This run uses the ASAP7 PDK with modified .lib files. The gates' delay, capacitance and power values were changed, so the results differ from those of the original ASAP7. The other PDK files (.lef, .gds, wire RC) are unchanged.

`config.mk`:
```
export PLATFORM = asap7
export DESIGN_NAME = sha_para_to_serial_stream
export DESIGN_NICKNAME = d
export VERILOG_FILES = /design/src/rtl/sha_para_to_serial_stream.sv
export SDC_FILE = /design/constraint.sdc
export NUM_CORES = 1
export LEC_CHECK = 0
export BC_NLDM_LIB_FILES = /design/modified/asap7sc7p5t_AO_RVT_FF_nldm_211120.lib /design/modified/asap7sc7p5t_INVBUF_RVT_FF_nldm_220122.lib /design/modified/asap7sc7p5t_OA_RVT_FF_nldm_211120.lib /design/modified/asap7sc7p5t_SIMPLE_RVT_FF_nldm_211120.lib /design/modified/asap7sc7p5t_SEQ_RVT_FF_nldm_220123.lib
export BUFFER_PORTS_ARGS = -buffer_cell BUFx4_ASAP7_75t_R
export CORE_UTILIZATION = 45
export CORNER = BC
export CTS_BUF_LIST = BUFx8_ASAP7_75t_R BUFx16f_ASAP7_75t_R
export DETAILED_ROUTE_END_ITERATION = 10
export GPL_TIMING_DRIVEN = 0
export HOLD_SLACK_MARGIN = 3.0
export PLACE_DENSITY = 0.71
export SKIP_LAST_GASP = 1
export SLEW_MARGIN = 25
export SYNTH_ARGS = -nofsm -noshare
export SYNTH_HDL_FRONTEND = slang
export SYNTH_SLANG_ARGS = --single-unit
```
`constraint.sdc`:
```
# times in ps, capacitances in fF
create_clock -name clk -period 270 [get_ports clk]
set_clock_uncertainty 20 [all_clocks]
set_input_delay 13.5 -clock clk [delete_from_list [all_inputs] [get_ports clk]]
set_output_delay 13.5 -clock clk [all_outputs]
set_load 5 [all_outputs]
```
`src/rtl/sha_para_to_serial_stream.sv`:
```
// Parallel-to-serial unpacker: loads a NUM_WORDS*WORD_W block and streams it as WORD_W words.
// Optional synchronous flush input enabled by defining SHA_PTS_FLUSH_EN.
module sha_para_to_serial_stream #(
  parameter int WORD_W    = 32,
  parameter int NUM_WORDS = 8,
  parameter int IDX_W     = $clog2(NUM_WORDS)
) (
  input  logic                        clk,
  input  logic                        rst_n,
`ifdef SHA_PTS_FLUSH_EN
  input  logic                        flush,
`endif
  input  logic                        load_valid,
  output logic                        load_ready,
  input  logic [WORD_W*NUM_WORDS-1:0] load_data,
  input  logic                        word_order,
  output logic                        out_valid,
  input  logic                        out_ready,
  output logic [WORD_W-1:0]           out_data,
  output logic                        out_last,
  output logic [IDX_W-1:0]            out_index,
  output logic                        busy
);

  localparam int BLK_W = WORD_W * NUM_WORDS;
  localparam logic [IDX_W-1:0] PRE_LAST_IDX = IDX_W'(NUM_WORDS - 2);

  typedef enum logic {IDLE, SHIFT} state_t;

  state_t             state_reg, state_next;
  logic [BLK_W-1:0]   shift_reg, shift_next;
  logic [BLK_W-1:0]   reversed_data, ordered_data;
  logic               valid_reg, valid_next;
  logic               last_reg, last_next;
  logic [IDX_W-1:0]   index_reg, index_next;
  logic               flush_w, out_fire, load_fire;

`ifdef SHA_PTS_FLUSH_EN
  assign flush_w = flush;
`else
  assign flush_w = 1'b0;
`endif

  // Word order is resolved at capture time: reversing the block once lets the
  // shifter always emit from the MSB end.
  genvar gi;
  generate
    for (gi = 0; gi < NUM_WORDS; gi++) begin : g_rev
      assign reversed_data[BLK_W-1-gi*WORD_W -: WORD_W] =
        load_data[BLK_W-1-(NUM_WORDS-1-gi)*WORD_W -: WORD_W];
    end
  endgenerate

  assign ordered_data = word_order ? reversed_data : load_data;
  assign out_fire     = valid_reg & out_ready;
  assign load_ready   = !flush_w & ((state_reg == IDLE) | (out_fire & last_reg));
  assign load_fire    = load_valid & load_ready;

  always_comb begin
    state_next = state_reg;
    shift_next = shift_reg;
    valid_next = valid_reg;
    last_next  = last_reg;
    index_next = index_reg;
    if (flush_w) begin
      state_next = IDLE;
      valid_next = 1'b0;
      last_next  = 1'b0;
      index_next = '0;
    end else if (load_fire) begin
      // Also covers the back-to-back handoff on the final word of a block.
      state_next = SHIFT;
      shift_next = ordered_data;
      valid_next = 1'b1;
      last_next  = 1'b0;
      index_next = '0;
    end else if (state_reg == SHIFT && out_fire) begin
      if (last_reg) begin
        state_next = IDLE;
        valid_next = 1'b0;
        last_next  = 1'b0;
        index_next = '0;
      end else begin
        shift_next = shift_reg << WORD_W;
        index_next = index_reg + 1'b1;
        last_next  = (index_reg == PRE_LAST_IDX);
      end
    end
  end

  always_ff @(posedge clk or negedge rst_n) begin
    if (!rst_n) begin
      state_reg <= IDLE;
      shift_reg <= '0;
      valid_reg <= 1'b0;
      last_reg  <= 1'b0;
      index_reg <= '0;
    end else begin
      state_reg <= state_next;
      shift_reg <= shift_next;
      valid_reg <= valid_next;
      last_reg  <= last_next;
      index_reg <= index_next;
    end
  end

  // The head word stays put after the block ends, so out_data holds its last value.
  assign out_data  = shift_reg[BLK_W-1 -: WORD_W];
  assign out_valid = valid_reg;
  assign out_last  = last_reg;
  assign out_index = index_reg;
  assign busy      = (state_reg == SHIFT);

endmodule

```
`asap7_excerpts/config.mk`:
```
# From asap7/config.mk (excerpt)
# A value set with ?= is a default, which the design's own settings replace.
export DONT_USE_CELLS          = *x1p*_ASAP7* *xp*_ASAP7*
export DONT_USE_CELLS          += SDF* ICG*
export IO_PLACER_H             ?= M4
export IO_PLACER_V             ?= M5
export PLACE_DENSITY ?= 0.60
export MIN_ROUTING_LAYER       ?= M2
export MIN_CLK_ROUTING_LAYER   ?= M4
export MAX_ROUTING_LAYER       ?= M7
```
`asap7_excerpts/tech.lef`:
```
# From asap7/lef/asap7_tech_1x_201209.lef (excerpt)
LAYER M2
  TYPE ROUTING ;
  DIRECTION HORIZONTAL ;
  WIDTH 0.018 ;
  PITCH 0.045 0.036 ;
END M2
LAYER M3
  TYPE ROUTING ;
  DIRECTION VERTICAL ;
  PITCH 0.036 ;
  WIDTH 0.018 ;
END M3
LAYER M4
  TYPE ROUTING ;
  DIRECTION HORIZONTAL ;
  PITCH 0.048 ;
  WIDTH 0.024 ;
END M4
LAYER M5
  TYPE ROUTING ;
  DIRECTION VERTICAL ;
  PITCH 0.048 ;
  WIDTH 0.024 ;
END M5
LAYER M6
  TYPE ROUTING ;
  DIRECTION HORIZONTAL ;
  PITCH 0.064 ;
  WIDTH 0.032 ;
END M6
LAYER M7
  TYPE ROUTING ;
  DIRECTION VERTICAL ;
  PITCH 0.064 ;
  WIDTH 0.032 ;
  TYPE ROUTING ;
  DIRECTION VERTICAL ;
END M7
# From asap7/lef/asap7sc7p5t_28_R_1x_220121a.lef (excerpt)
SITE asap7sc7p5t
  CLASS CORE ;
  SIZE 0.054 BY 0.270 ;
END asap7sc7p5t
```
`asap7_excerpts/setRC.tcl`:
```
# From asap7/setRC.tcl (excerpt)
# Resistance in kohm and capacitance in fF, per um of wire. Final timing uses extracted values instead.
set_layer_rc -layer M2 -resistance 4.62311E-02 -capacitance 1.84542E-01
set_layer_rc -layer M3 -resistance 3.63251E-02 -capacitance 1.53955E-01
set_layer_rc -layer M4 -resistance 2.03083E-02 -capacitance 1.89434E-01
set_layer_rc -layer M5 -resistance 1.93005E-02 -capacitance 1.71593E-01
set_layer_rc -layer M6 -resistance 1.18619E-02 -capacitance 1.76146E-01
set_layer_rc -layer M7 -resistance 1.25311E-02 -capacitance 1.47030E-01
set_wire_rc -signal -resistance 3.23151E-02 -capacitance 1.73323E-01
set_wire_rc -clock -resistance 5.13971E-02 -capacitance 1.44549E-01
```
`asap7_excerpts/modified/cells.lib`:
```
/* modified .lib (not the original values) */
/* An excerpt, not the whole library; the values are the modified ones that the flow read. It holds,
   for a selection of cell families, the type with the most total area after synthesis of the first
   run. Some cells of the worst setup path after layout of the first run are included. Some of that
   path's arcs have their delay table, with only the index points near the path's slews and loads.
   Further tables are examples, with their first few index points only. Units and nominal
   conditions, the same in each file, are given once. Everything else is left out. */
/* /design/modified/asap7sc7p5t_AO_RVT_FF_nldm_211120.lib (modified) */
library (asap7sc7p5t_AO_RVT_FF_nldm_211120) {
  delay_model : table_lookup;
  capacitive_load_unit (1,ff);
  leakage_power_unit : "1pW";
  time_unit : "1ps";
  voltage_unit : "1V";
  nom_voltage : 0.77;
  lu_table_template (delay_template_7x7_x1) {
    variable_1 : input_net_transition;
    variable_2 : total_output_net_capacitance;
  }
  power_lut_template (power_template_7x7_x1) {
    variable_1 : input_transition_time;
    variable_2 : total_output_net_capacitance;
  }
  cell (AO21x1_ASAP7_75t_R) {
    area : 0.08748;
    pin (Y) {
      direction : output;
      function : "(A1 * A2) + (B)";
      timing () {
        related_pin : "A1";
        timing_sense : positive_unate;
        timing_type : combinational;
        cell_rise (delay_template_7x7_x1) {
          index_1 ("10, 20");
          index_2 ("1.44, 2.88, 5.76");
          values ( \
            "14.3736, 18.1501, 25.2889", \
            "15.7615, 19.5781, 26.7538" \
          );
        }
      }
    }
    pin (A1) {
      direction : input;
      capacitance : 0.607608;
    }
    pin (A2) {
      direction : input;
      capacitance : 0.62149;
    }
    pin (B) {
      direction : input;
      capacitance : 0.621774;
    }
  }
  cell (AO221x1_ASAP7_75t_R) {
    area : 0.1458;
    leakage_power () {
      value : 111.793;
    }
    pin (Y) {
      direction : output;
      function : "(A1 * A2) + (B1 * B2) + (C)";
      internal_power () {
        related_pin : "C";
        when : "(!A1 * !A2 * !B1 * !B2)";
        rise_power (power_template_7x7_x1) {
          index_1 ("5, 10");
          index_2 ("0.72, 1.44, 2.88");
          values ( \
            "0.154841, 0.161044, 0.167935", \
            "0.150299, 0.156211, 0.161634" \
          );
        }
      }
    }
    pin (A1) {
      direction : input;
      capacitance : 0.51391;
    }
    pin (A2) {
      direction : input;
      capacitance : 0.480408;
    }
    pin (B1) {
      direction : input;
      capacitance : 0.559026;
    }
    pin (B2) {
      direction : input;
      capacitance : 0.526834;
    }
    pin (C) {
      direction : input;
      capacitance : 0.523724;
    }
  }
}
/* /design/modified/asap7sc7p5t_INVBUF_RVT_FF_nldm_220122.lib (modified) */
library (asap7sc7p5t_INVBUF_RVT_FF_nldm_211120) {
  lu_table_template (delay_template_7x7_x1) {
    variable_1 : input_net_transition;
    variable_2 : total_output_net_capacitance;
  }
  cell (BUFx2_ASAP7_75t_R) {
    area : 0.0729;
    leakage_power () {
      value : 195.702;
    }
    pin (Y) {
      direction : output;
      function : "A";
      timing () {
        related_pin : "A";
        timing_sense : positive_unate;
        timing_type : combinational;
        cell_rise (delay_template_7x7_x1) {
          index_1 ("5, 10, 20");
          index_2 ("5.76, 11.52");
          values ( \
            "16.5523, 23.2259", \
            "17.8755, 24.5479", \
            "20.2043, 26.8758" \
          );
        }
      }
    }
    pin (A) {
      direction : input;
      capacitance : 0.611665;
    }
  }
  cell (BUFx4_ASAP7_75t_R) {
    area : 0.10206;
    pin (Y) {
      direction : output;
      function : "A";
      timing () {
        related_pin : "A";
        timing_sense : positive_unate;
        timing_type : combinational;
        cell_rise (delay_template_7x7_x1) {
          index_1 ("20, 40");
          index_2 ("2.88, 5.76");
          values ( \
            "19.4441, 21.7189", \
            "23.8979, 26.2094" \
          );
        }
      }
    }
    pin (A) {
      direction : input;
      capacitance : 0.616884;
    }
  }
  cell (INVx1_ASAP7_75t_R) {
    area : 0.04374;
    leakage_power () {
      value : 64.2539;
    }
    pin (Y) {
      direction : output;
      function : "!A";
    }
    pin (A) {
      direction : input;
      capacitance : 0.724739;
    }
  }
  cell (INVx3_ASAP7_75t_R) {
    area : 0.0729;
    pin (Y) {
      direction : output;
      function : "!A";
      timing () {
        related_pin : "A";
        timing_sense : negative_unate;
        timing_type : combinational;
        cell_rise (delay_template_7x7_x1) {
          index_1 ("20, 40");
          index_2 ("1.44, 2.88, 5.76, 11.52");
          values ( \
            "6.42826, 8.42894, 11.5922, 16.4988", \
            "8.51921, 11.2683, 15.5249, 21.969" \
          );
        }
      }
    }
    pin (A) {
      direction : input;
      capacitance : 2.07702;
    }
  }
}
/* /design/modified/asap7sc7p5t_OA_RVT_FF_nldm_211120.lib (modified) */
library (asap7sc7p5t_OA_RVT_FF_nldm_211120) {
  lu_table_template (delay_template_7x7_x1) {
    variable_1 : input_net_transition;
    variable_2 : total_output_net_capacitance;
  }
  power_lut_template (power_template_7x7_x1) {
    variable_1 : input_transition_time;
    variable_2 : total_output_net_capacitance;
  }
  cell (OAI22x1_ASAP7_75t_R) {
    area : 0.1458;
    leakage_power () {
      value : 194.526;
    }
    pin (Y) {
      direction : output;
      function : "(!A1 * !A2) + (!B1 * !B2)";
      timing () {
        related_pin : "A1";
        timing_sense : negative_unate;
        timing_type : combinational;
        cell_rise (delay_template_7x7_x1) {
          index_1 ("5, 10, 20");
          index_2 ("0.72, 1.44, 2.88");
          values ( \
            "6.59907, 8.36238, 11.7626", \
            "7.57361, 9.33174, 12.7736", \
            "9.00004, 11.0783, 14.7957" \
          );
        }
      }
      internal_power () {
        related_pin : "B2";
        when : "(!A1 * A2 * !B1)";
        rise_power (power_template_7x7_x1) {
          index_1 ("5, 10");
          index_2 ("0.72, 1.44");
          values ( \
            "0.82167, 0.823851", \
            "0.80759, 0.808263" \
          );
        }
      }
    }
    pin (A1) {
      direction : input;
      capacitance : 1.14973;
    }
    pin (A2) {
      direction : input;
      capacitance : 1.28178;
    }
    pin (B1) {
      direction : input;
      capacitance : 1.06021;
    }
    pin (B2) {
      direction : input;
      capacitance : 1.19929;
    }
  }
}
/* /design/modified/asap7sc7p5t_SIMPLE_RVT_FF_nldm_211120.lib (modified) */
library (asap7sc7p5t_SIMPLE_RVT_FF_nldm_250407) {
  lu_table_template (delay_template_7x7) {
    variable_1 : input_net_transition;
    variable_2 : total_output_net_capacitance;
  }
  cell (AND3x1_ASAP7_75t_R) {
    area : 0.08748;
    cell_leakage_power : 105.751;
    leakage_power () {
      value : 105.751;
    }
    pin (Y) {
      direction : output;
      function : "(A * B * C)";
      timing () {
        related_pin : "A";
        timing_sense : positive_unate;
        timing_type : combinational;
        cell_rise (delay_template_7x7) {
          index_1 ("5, 10, 20");
          index_2 ("0.72, 1.44");
          values ( \
            "19.562, 22.7413", \
            "21.1215, 24.2831", \
            "24.2129, 27.3911" \
          );
        }
      }
    }
    pin (A) {
      direction : input;
      capacitance : 0.601056;
    }
    pin (B) {
      direction : input;
      capacitance : 0.563451;
    }
    pin (C) {
      direction : input;
      capacitance : 0.593784;
    }
  }
  cell (NAND2x1_ASAP7_75t_R) {
    area : 0.08748;
    cell_leakage_power : 98.5808;
    leakage_power () {
      value : 98.5808;
    }
    pin (Y) {
      direction : output;
      function : "(!A) + (!B)";
      timing () {
        related_pin : "A";
        timing_sense : negative_unate;
        timing_type : combinational;
        cell_rise (delay_template_7x7) {
          index_1 ("5, 10, 20");
          index_2 ("0.72, 1.44, 2.88");
          values ( \
            "6.4366, 8.09848, 11.3289", \
            "7.797, 9.46881, 12.7212", \
            "10.2043, 12.1934, 15.5741" \
          );
        }
      }
    }
    pin (A) {
      direction : input;
      capacitance : 1.04661;
    }
    pin (B) {
      direction : input;
      capacitance : 1.04813;
    }
  }
  cell (NOR2x1_ASAP7_75t_R) {
    area : 0.08748;
    cell_leakage_power : 73.8554;
    leakage_power () {
      value : 73.8554;
    }
    pin (Y) {
      direction : output;
      function : "(!A * !B)";
      timing () {
        related_pin : "A";
        timing_sense : negative_unate;
        timing_type : combinational;
        cell_rise (delay_template_7x7) {
          index_1 ("5, 10");
          index_2 ("0.72, 1.44");
          values ( \
            "7.07036, 9.03887", \
            "8.34035, 10.3717" \
          );
        }
      }
    }
    pin (A) {
      direction : input;
      capacitance : 1.04586;
    }
    pin (B) {
      direction : input;
      capacitance : 1.06002;
    }
  }
  cell (OR3x1_ASAP7_75t_R) {
    area : 0.08748;
    cell_leakage_power : 151.438;
    leakage_power () {
      value : 151.438;
    }
    pin (Y) {
      direction : output;
      function : "(A) + (B) + (C)";
      timing () {
        related_pin : "A";
        timing_sense : positive_unate;
        timing_type : combinational;
        cell_rise (delay_template_7x7) {
          index_1 ("5, 10");
          index_2 ("0.72, 1.44, 2.88");
          values ( \
            "13.4805, 16.2892, 21.5538", \
            "15.3795, 18.1918, 23.4665" \
          );
        }
      }
    }
    pin (A) {
      direction : input;
      capacitance : 0.660232;
    }
    pin (B) {
      direction : input;
      capacitance : 0.619319;
    }
    pin (C) {
      direction : input;
      capacitance : 0.652731;
    }
  }
  cell (TIEHIx1_ASAP7_75t_R) {
    area : 0.04374;
    cell_leakage_power : 1.27132;
    leakage_power () {
      value : 1.27132;
    }
    pin (H) {
      direction : output;
      function : "1";
    }
  }
}
/* /design/modified/asap7sc7p5t_SEQ_RVT_FF_nldm_220123.lib (modified) */
library (asap7sc7p5t_SEQ_RVT_FF_nldm_220123) {
  lu_table_template (delay_template_7x7) {
    variable_1 : input_net_transition;
    variable_2 : total_output_net_capacitance;
  }
  power_lut_template (passive_power_template_7x1) {
    variable_1 : input_transition_time;
  }
  cell (DFFASRHQNx1_ASAP7_75t_R) {
    area : 0.37908;
    leakage_power () {
      value : 242.152;
    }
    pin (QN) {
      direction : output;
      function : "IQN";
      timing () {
        related_pin : "CLK";
        timing_sense : non_unate;
        timing_type : rising_edge;
        cell_fall (delay_template_7x7) {
          index_1 ("10, 20");
          index_2 ("1.44, 2.88, 5.76");
          values ( \
            "59.6086, 68.5782, 82.2534", \
            "63.5789, 72.5607, 86.2366" \
          );
        }
      }
    }
    pin (CLK) {
      direction : input;
      capacitance : 0.377364;
      internal_power () {
        when : "(!D * !RESETN * !SETN * !QN)";
        rise_power (passive_power_template_7x1) {
          index_1 ("5, 10, 20");
          values ( \
            "0.54189, 0.534049, 0.526455" \
          );
        }
      }
    }
    pin (D) {
      direction : input;
      capacitance : 0.467572;
    }
    pin (RESETN) {
      direction : input;
      capacitance : 0.602182;
    }
    pin (SETN) {
      direction : input;
      capacitance : 0.873345;
    }
    ff (IQN,IQNN) {
      clear : "!SETN";
      clocked_on : "CLK";
      next_state : "!D";
      preset : "!RESETN";
    }
  }
}
```
Results with the modified .lib:
**The excerpt's cells in the synthesized netlist of the first run**

Instances and area:

| cell | count | area (µm²) |
|---|---|---|
| DFFASRHQNx1 | 261 | 98.940 |
| OAI22x1 | 256 | 37.325 |
| AO221x1 | 224 | 32.659 |
| AND3x1 | 224 | 19.596 |
| BUFx2 | 202 | 14.726 |
| AO21x1 | 132 | 11.547 |
| NAND2x1 | 130 | 11.372 |
| NOR2x1 | 128 | 11.197 |
| INVx1 | 165 | 7.217 |
| INVx3 | 2 | 0.146 |
| OR3x1 | 1 | 0.087 |
| TIEHIx1 | 1 | 0.044 |
| types not in the excerpt (12) | 208 | 25.442 |
| all cells | 1,934 | 270.299 |

**Cell delays on the worst setup path of the routed design of the first run**

Extracted parasitics: loads include the wires, and delays are computed at the effective capacitance, not at the whole load.

- Path kind: register to output
- Launch clock arrival: 54.5 ps

Arc by arc:

| cell | pins | transitions | wire delay to the input (ps) | slew at the input (ps) | fanout | output load (fF) | arc delay (ps) | arrival at the output (ps) |
|---|---|---|---|---|---|---|---|---|
| DFFASRHQNx1 | CLK -> QN | rise -> fall | 0.0 | 12.2 | 2 | 2.93 | 69.6 | 124.1 |
| INVx3 | A -> Y | fall -> rise | 0.2 | 38.9 | 4 | 3.31 | 11.6 | 135.9 |
| AO21x1 | A1 -> Y | rise -> rise | 0.4 | 14.4 | 2 | 2.37 | 17.3 | 153.7 |
| BUFx6f | A -> Y | rise -> rise | 0.2 | 16.3 | 10 | 14.72 | 16.0 | 169.9 |
| BUFx2 | A -> Y | rise -> rise | 1.5 | 17.8 | 10 | 10.82 | 22.7 | 194.1 |
| BUFx4 | A -> Y | rise -> rise | 6.2 | 37.7 | 1 | 5.50 | 25.1 | 225.3 |

- Arrival: 226.2 ps
- Data required time: 236.5 ps
- Setup slack: 10.3 ps

Results with the modified .lib:
==> results of run 1 <==
-- area by class of cell --
| cell class | count | area (um^2) |
|---|---|---|
| clock buffer | 18 | 5.04 |
| fill | 2838 | 193 |
| clock inverter | 6 | 0.365 |
| sequential | 261 | 98.9 |
| buffer | 270 | 25.7 |
| tap | 180 | 5.25 |
| timing repair buffer | 1361 | 109 |
| inverter | 167 | 7.36 |
| tie | 261 | 11.4 |
| multi-input combinational | 1235 | 138 |
-- power by group through the flow --
| stage | logic, mW | clock network [mW] | registers, mW |
|---|---|---|---|
| 2_1_floorplan | 3.34 | 0 | 3.78 |
| 3_3_place_gp | 4.05 | 0 | 3.90 |
| 3_5_place_dp | 4.09 | 0 | 3.90 |
| 4_1_cts | 4.47 | 0.979 | 3.85 |
| 5_1_grt | 4.95 | 1.02 | 3.88 |
| 6_report | 4.84 | 0.992 | 3.86 |
-- logic make-up (layout without fill, tap and decap cells) --
kind of cell    count (synthesis)  count (layout)
compound gates                746             746
simple gates                  489             489
buf+inv                       437            1822
other cells                     1             261
flops                         261             261
-- metal layers --
| layer | track usage | vias up | part of all wire |
|---|---|---|---|
| M4 | 0.0407 | 386 | 0.16 |
| M5 | 0.0323 | 6 | 0.042 |
| M6 | 0 | 2 | 0.00020 |
| M7 | 0.00143 | - | 0.00090 |
| M1 | - | 10100 | - |
| M2 | 0.352 | 15300 | 0.29 |
| M3 | 0.306 | 3125 | 0.50 |
-- cell usage in the layout, fill, tap and decap left out --
cell type and instances:
AO21x1 132, INVx4 1, NOR2x1 128, TIEHIx1 261
OA211x2 1, BUFx12f 27, OA21x2 131, BUFx6f 5
INVx1 167, BUFx3 37, AND2x2 1, OAI22x1 256
AND2x4 1, AND5x1 3, BUFx4 297, AOI21x1 1
INVx3 3, INVx2 2, BUFx8 5, NAND2x2 1
AO32x1 1, BUFx4f 1, AO221x1 224, AND3x1 224
NAND2x1 130, BUFx2 1260, BUFx5 1, DFFASRHQNx1 261
BUFx16f 16, OR3x1 1
-- path summary, 6_finish.rpt --
kind / from / to / slack (ps) / cells after the start
worst min-delay path: load_data[115] / shift_reg[147] / 1 / 7
max in group asynchronous: rst_n / shift_reg[18] / 141 / 10
min in group asynchronous: rst_n / shift_reg[99] / 11 / 9
worst min register to register: shift_reg[192] / shift_reg[192] / 30 / 1
worst max-delay path: out_last / load_ready / 10 / 5
worst max register to register: out_last / shift_reg[165] / 12 / 7
-- worst min-delay path, delay by kind of cell --
family | cells | cell delay, ps
buffers and inverters | 4 | 38
AND/OR/NAND/NOR | 1 | 23
AO/OA/AOI/OAI | 2 | 18
-- what timing repair did --
action / in CTS / in global routing
setup buffers: 1 / 1
hold endpoints to repair: 522 / 183
endpoints found under the setup margin: 1 / 5
hold buffers: 545 / 513
==> flow_summary_export.csv, run 1 <==
group,metric,value,unit
placed_design,gp_congestion,0.640,
critical_path,worstSetupPathType,"reg2out",
timing,slew_headroom,0.430,
yosys,yosys.area.top_type,"DFFASRHQNx1",
global_route,grt_util_all_layers,0.150,
placed_design,placed_area,318,um^2
flow_run,cap_viol_max_count,0,
pwr,p_per_area,24200,nW/um^2
global_route,grt_pass1_wl,13.2,mm
yosys,yosys-top-cells-count,"261 x DFFASRHQNx1, 256 x OAI22x1, 224 x AND3x1, 224 x AO221x1, 202 x BUFx2",
timing,hold_viol,0,
routing,drt-m2-wl,2.94,mm
routing,wl,9.97,mm
yosys,ys_types,24,
pwr,switchingPower,3.08,mW
clock_network,clk_latency,56,ps
pwr,p_leak,378,nW
timing,final.setup.tns,0,ps
critical_path,endpoint_kind,"output pin",
die,start_util,0.455,
yosys,synth.avg_cell_area,0.140,um^2
die,pin_count,300,
timing,fmax,3850,MHz
timing,worst_slew_pin_slew,182,ps
finish,n_antenna_cell,0,
die,fp.dieH,26.5,um
yosys,synth_fa_ha_area_frac,0,
routing,dr.pass1.iters,6,
die,core,594,um^2
yosys,async_flop_share,1.00,
min_path,hold_class,"in2reg",
die,die_x,26.5,um
global_route,grt_max_degree,89,
pwr,p_sw_frac,0.318,
pwr,combPwrFrac,0.499,
timing,slew_viol_final,0,
yosys,yosysWarnings,1,
timing,finalWorstSetupSlack,10.3,ps
yosys,synth.top_cells.by_area,"DFFASRHQNx1 37%, OAI22x1 14%, AO221x1 12%",
routing,vias,28800,
global_route,overflow,0,
routing,viasPerCell,7.67,
routing,drt_iter0_markers,1107,
routing,drt_drc_violations_left,0,
critical_path,required,237,ps
critical_path,path_cells,"INVx3 > AO21x1 > BUFx6f > BUFx2 > BUFx4",
critical_path,path_delay_family,"buffers and inverters",
critical_path,cp-start-kind,"register",
critical_path,cpPeakStageDelay,70,ps
timing,setup_viol,0,
placed_design,port_buffers,298,
placed_design,dp_cells,2675,
timing,period_minus_slack,260,ps
critical_path,cp.arrival,226,ps
clock_network,cts_root_buf,"BUFx8",
yosys,synth_compound_area_frac,0.352,
routing,ant_nets,0,
global_route,grt_pass1_vias,23200,
finish,drive_above_1_share,0.500,
clock_network,cts.path.max_buffers,3,
routing,dr_wl_m4,1.63,mm
pwr,seq_power_share,0.398,
finish,largest_reg_flops,256,
finish,area_growth,48.4,%
clock_network,clkTransAtPathRegs,12,ps
finish,postLayoutCellArea,401,um^2
yosys,yosysSeqAreaShare,0.366,
yosys,synth_xor_area_frac,0,
finish,final_core_util,0.675,
finish,layout.nets,3832,
placed_design,place_ws,23.0,ps
timing,hold_ws,1.24,ps
clock_network,tritoncts,"done",
pwr,vdd_drop_max,0.00795,V
die,rows,90,
pwr,power.total,9.70,mW
yosys,synth-main-ff-cell,"DFFASRHQNx1",
finish,final_cells,3759,
critical_path,cpMaxStageDelayCell,"DFFASRHQNx1",
critical_path,crit_path_max_fanout,10,
outcome,status,"finished, final reports clean",
pwr,intPower,6.61,mW
yosys,synth.top_cell.area_share,0.366,
yosys,syn_area,270,um^2
critical_path,path_buf_inv,4,
pwr,power_frac_clock,0.102,
yosys,synth_seq_cells,261,
placed_design,dp_hpwl,6.99,mm
clock_network,numCtsBuffers,14,
yosys,yosys.area_share.simple,0.159,
die,dieArea,703,um^2
clock_network,numClockSinks,261,
clock_network,h-tree-depth,1,
timing,fin_crit_sh,0.962,
routing,wl_per_cell,2.65,um
clock_network,ctsResizeCount,0,
yosys,synth_comb_area_leader,"compound AO/OA/AOI/OAI gates",
yosys,yosysMostFrequentCell,"DFFASRHQNx1",
timing,rsz0062_at_grt,"no",
routing,dr_wl_m3,4.98,mm
yosys,synth_cells,1934,
(Power assumes the default switching activity.)
==> inputs of run 2 (changes only) <==
PLACE_DENSITY = 0.73   (was 0.71)
clock period = 230 ps   (was 270 ps; I/O delays follow)
Results with the modified .lib:
==> run 2 against run 1 <==
Compared with the run above:
- the run now ends with negative setup slack unresolved
- wire length is 3.0% higher
- final cell count increased by 0.24%
- via count up 1.6%
- worst hold slack barely moved
- die area stayed put
- clock-buffer cell count down 2
- critical path depth increased by 3
- critical endpoint is now shift_reg[154]
- largest power group unchanged
==> flow_summary_export.csv, run 2 (synthesis results as in run 1) <==
group,metric,value,unit
placed_design,gp_congestion,0.650,
timing,final.setup.tns,-36.1,ps
finish,drive_above_1_share,0.502,
critical_path,cpMaxStageDelayCell,"DFFASRHQNx1",
finish,final_cell_mix,"1205 x BUFx2, 297 x BUFx4, 261 x DFFASRHQNx1, 261 x TIEHIx1, 256 x OAI22x1",
timing,fin_crit_sh,1.02,
routing,ant_nets,0,
finish,final_common_cell,"BUFx2",
die,die_x,26.5,um
outcome,status,"complete, but fails checks",
placed_design,dp_hpwl,6.98,mm
die,core,594,um^2
die,pin_count,300,
clock_network,clk_latency,56,ps
pwr,vdd_drop_max,0.00985,V
min_path,hold_class,"in2reg",
placed_design,dp_cells,2674,
global_route,grt_util_all_layers,0.151,
timing,finalWorstSetupSlack,-3.48,ps
timing,setup_viol,36,
global_route,overflow,0,
pwr,p_per_area,27800,nW/um^2
finish,final_cells,3768,
placed_design,place_ws,-17.1,ps
global_route,grt_pass1_wl,13.3,mm
clock_network,cts.path.max_buffers,3,
routing,wl,10.3,mm
clock_network,numCtsBuffers,15,
clock_network,h-tree-depth,1,
critical_path,cpMostUsedCell,"BUFx6f",
routing,drt_drc_violations_left,0,
critical_path,path_buf_inv,5,
routing,wl_per_cell,2.72,um
critical_path,endpoint_kind,"register",
finish,n_antenna_cell,0,
timing,slew_viol_final,0,
clock_network,cts_root_buf,"BUFx8",
routing,dr.pass1.iters,5,
min_path,whs_path_depth,7,
timing,rsz0062_at_grt,"yes",
global_route,grt_max_degree,90,
flow_run,cap_viol_max_count,0,
critical_path,cp.arrival,246,ps
critical_path,worstRegToRegCells,8,
finish,largest_reg_flops,256,
pwr,p_leak,386,nW
critical_path,path_delay_family,"buffers and inverters",
clock_network,tritoncts,"done",
timing,worst_slew_pin_slew,149,ps
critical_path,cpPeakStageDelay,55,ps
die,fp.dieH,26.5,um
outcome,violations,"negative setup slack",
timing,period_minus_slack,233,ps
critical_path,cp.depth,8,
critical_path,worstSetupPathType,"reg2reg",
critical_path,crit_path_max_fanout,10,
timing,slew_headroom,0.534,
routing,drt_iter0_markers,919,
clock_network,clkTransAtPathRegs,15,ps
die,rows,90,
global_route,grt_pass1_vias,23300,
critical_path,path_cells,"BUFx3 > BUFx6f > OA21x2 > BUFx6f > BUFx6f > BUFx2 > AO221x1 > OAI22x1",
timing,fmax,4280,MHz
routing,vias,29300,
finish,layout.nets,3843,
finish,area_growth,49.8,%
critical_path,required,243,ps
critical_path,cp-start-kind,"register",
die,start_util,0.455,
routing,viasPerCell,7.78,
timing,hold_viol,0,
die,dieArea,703,um^2
placed_design,port_buffers,298,
clock_network,numClockSinks,261,
==> run 2: final timing paths <==
path | end | slack [ps] | from
max | shift_reg[154] | -3 | out_valid
min | shift_reg[166] | 1 | load_data[166]
max reg2reg | shift_reg[154] | -3 | out_valid
min reg2reg | shift_reg[129] | 30 | shift_reg[129]
max in group asynchronous | shift_reg[98] | 75 | rst_n
min in group asynchronous | shift_reg[237] | 9 | rst_n
==> run 2: cell type report <==
cell class              count  area [um^2]
well taps                 180         5.25
tie cells                 261         11.4
repair buffers           1372          112
inverters                 167         7.36
multi-input cells        1235          138
clock buffers              16         4.55
flip-flops and latches    261         98.9
fillers                  2697          190
clock inverters             7        0.685
plain buffers             269         26.3
==> run 2: worst min-delay path, cell delays in order <==
cell and delay, ps:
BUFx2 9, BUFx4 14, BUFx2 12, NOR2x1 6
AO21x1 10, AND3x1 26, OAI22x1 7
==> run 2: per-layer routing <==
| metal | global-route usage | routed length, um | vias up | part of all wire |
|---|---|---|---|---|
| M6 | 0 | 4 | 6 | 0.00039 |
| M3 | 0.308 | 5110 | 3478 | 0.50 |
| M1 | - | - | 10100 | - |
| M2 | 0.350 | 2840 | 15300 | 0.28 |
| M4 | 0.0474 | 1880 | 418 | 0.18 |
| M7 | 0.000876 | 15 | - | 0.0015 |
| M5 | 0.0333 | 410 | 10 | 0.040 |
==> run 2: stage by stage <==
step                      utilization  hold WS [ps]  cell area, um^2  power, mW
after floorplan                     -         -32.5              282       8.37
after global placement          0.534          4.38              317       9.33
after detailed placement        0.535         -6.82              318       9.38
after CTS                       0.614         -35.6              365       10.8
after global routing            0.681         0.927              405       11.4
final                           0.681          1.23              405       11.3
==> run 2: report_power, final <==
part | switching, mW | internal, mW | leakage [nW] | total, mW
Combinational | 2.50 | 3.11 | 338 | 5.62
Sequential | 0.560 | 3.97 | 36.3 | 4.53
Clock | 0.539 | 0.567 | 10.8 | 1.11
==> run 2: timing repair <==
| item | 4_1_cts | 5_1_grt |
|---|---|---|
| setup buffers | 10 | 21 |
| hold endpoints to repair | 522 | 231 |
| setup endpoints to repair | 243 | 214 |
| gates cloned | 5 | 9 |
| hold buffers | 545 | 480 |
| resized for setup | 21 | 45 |
| pin swaps | 0 | 1 |
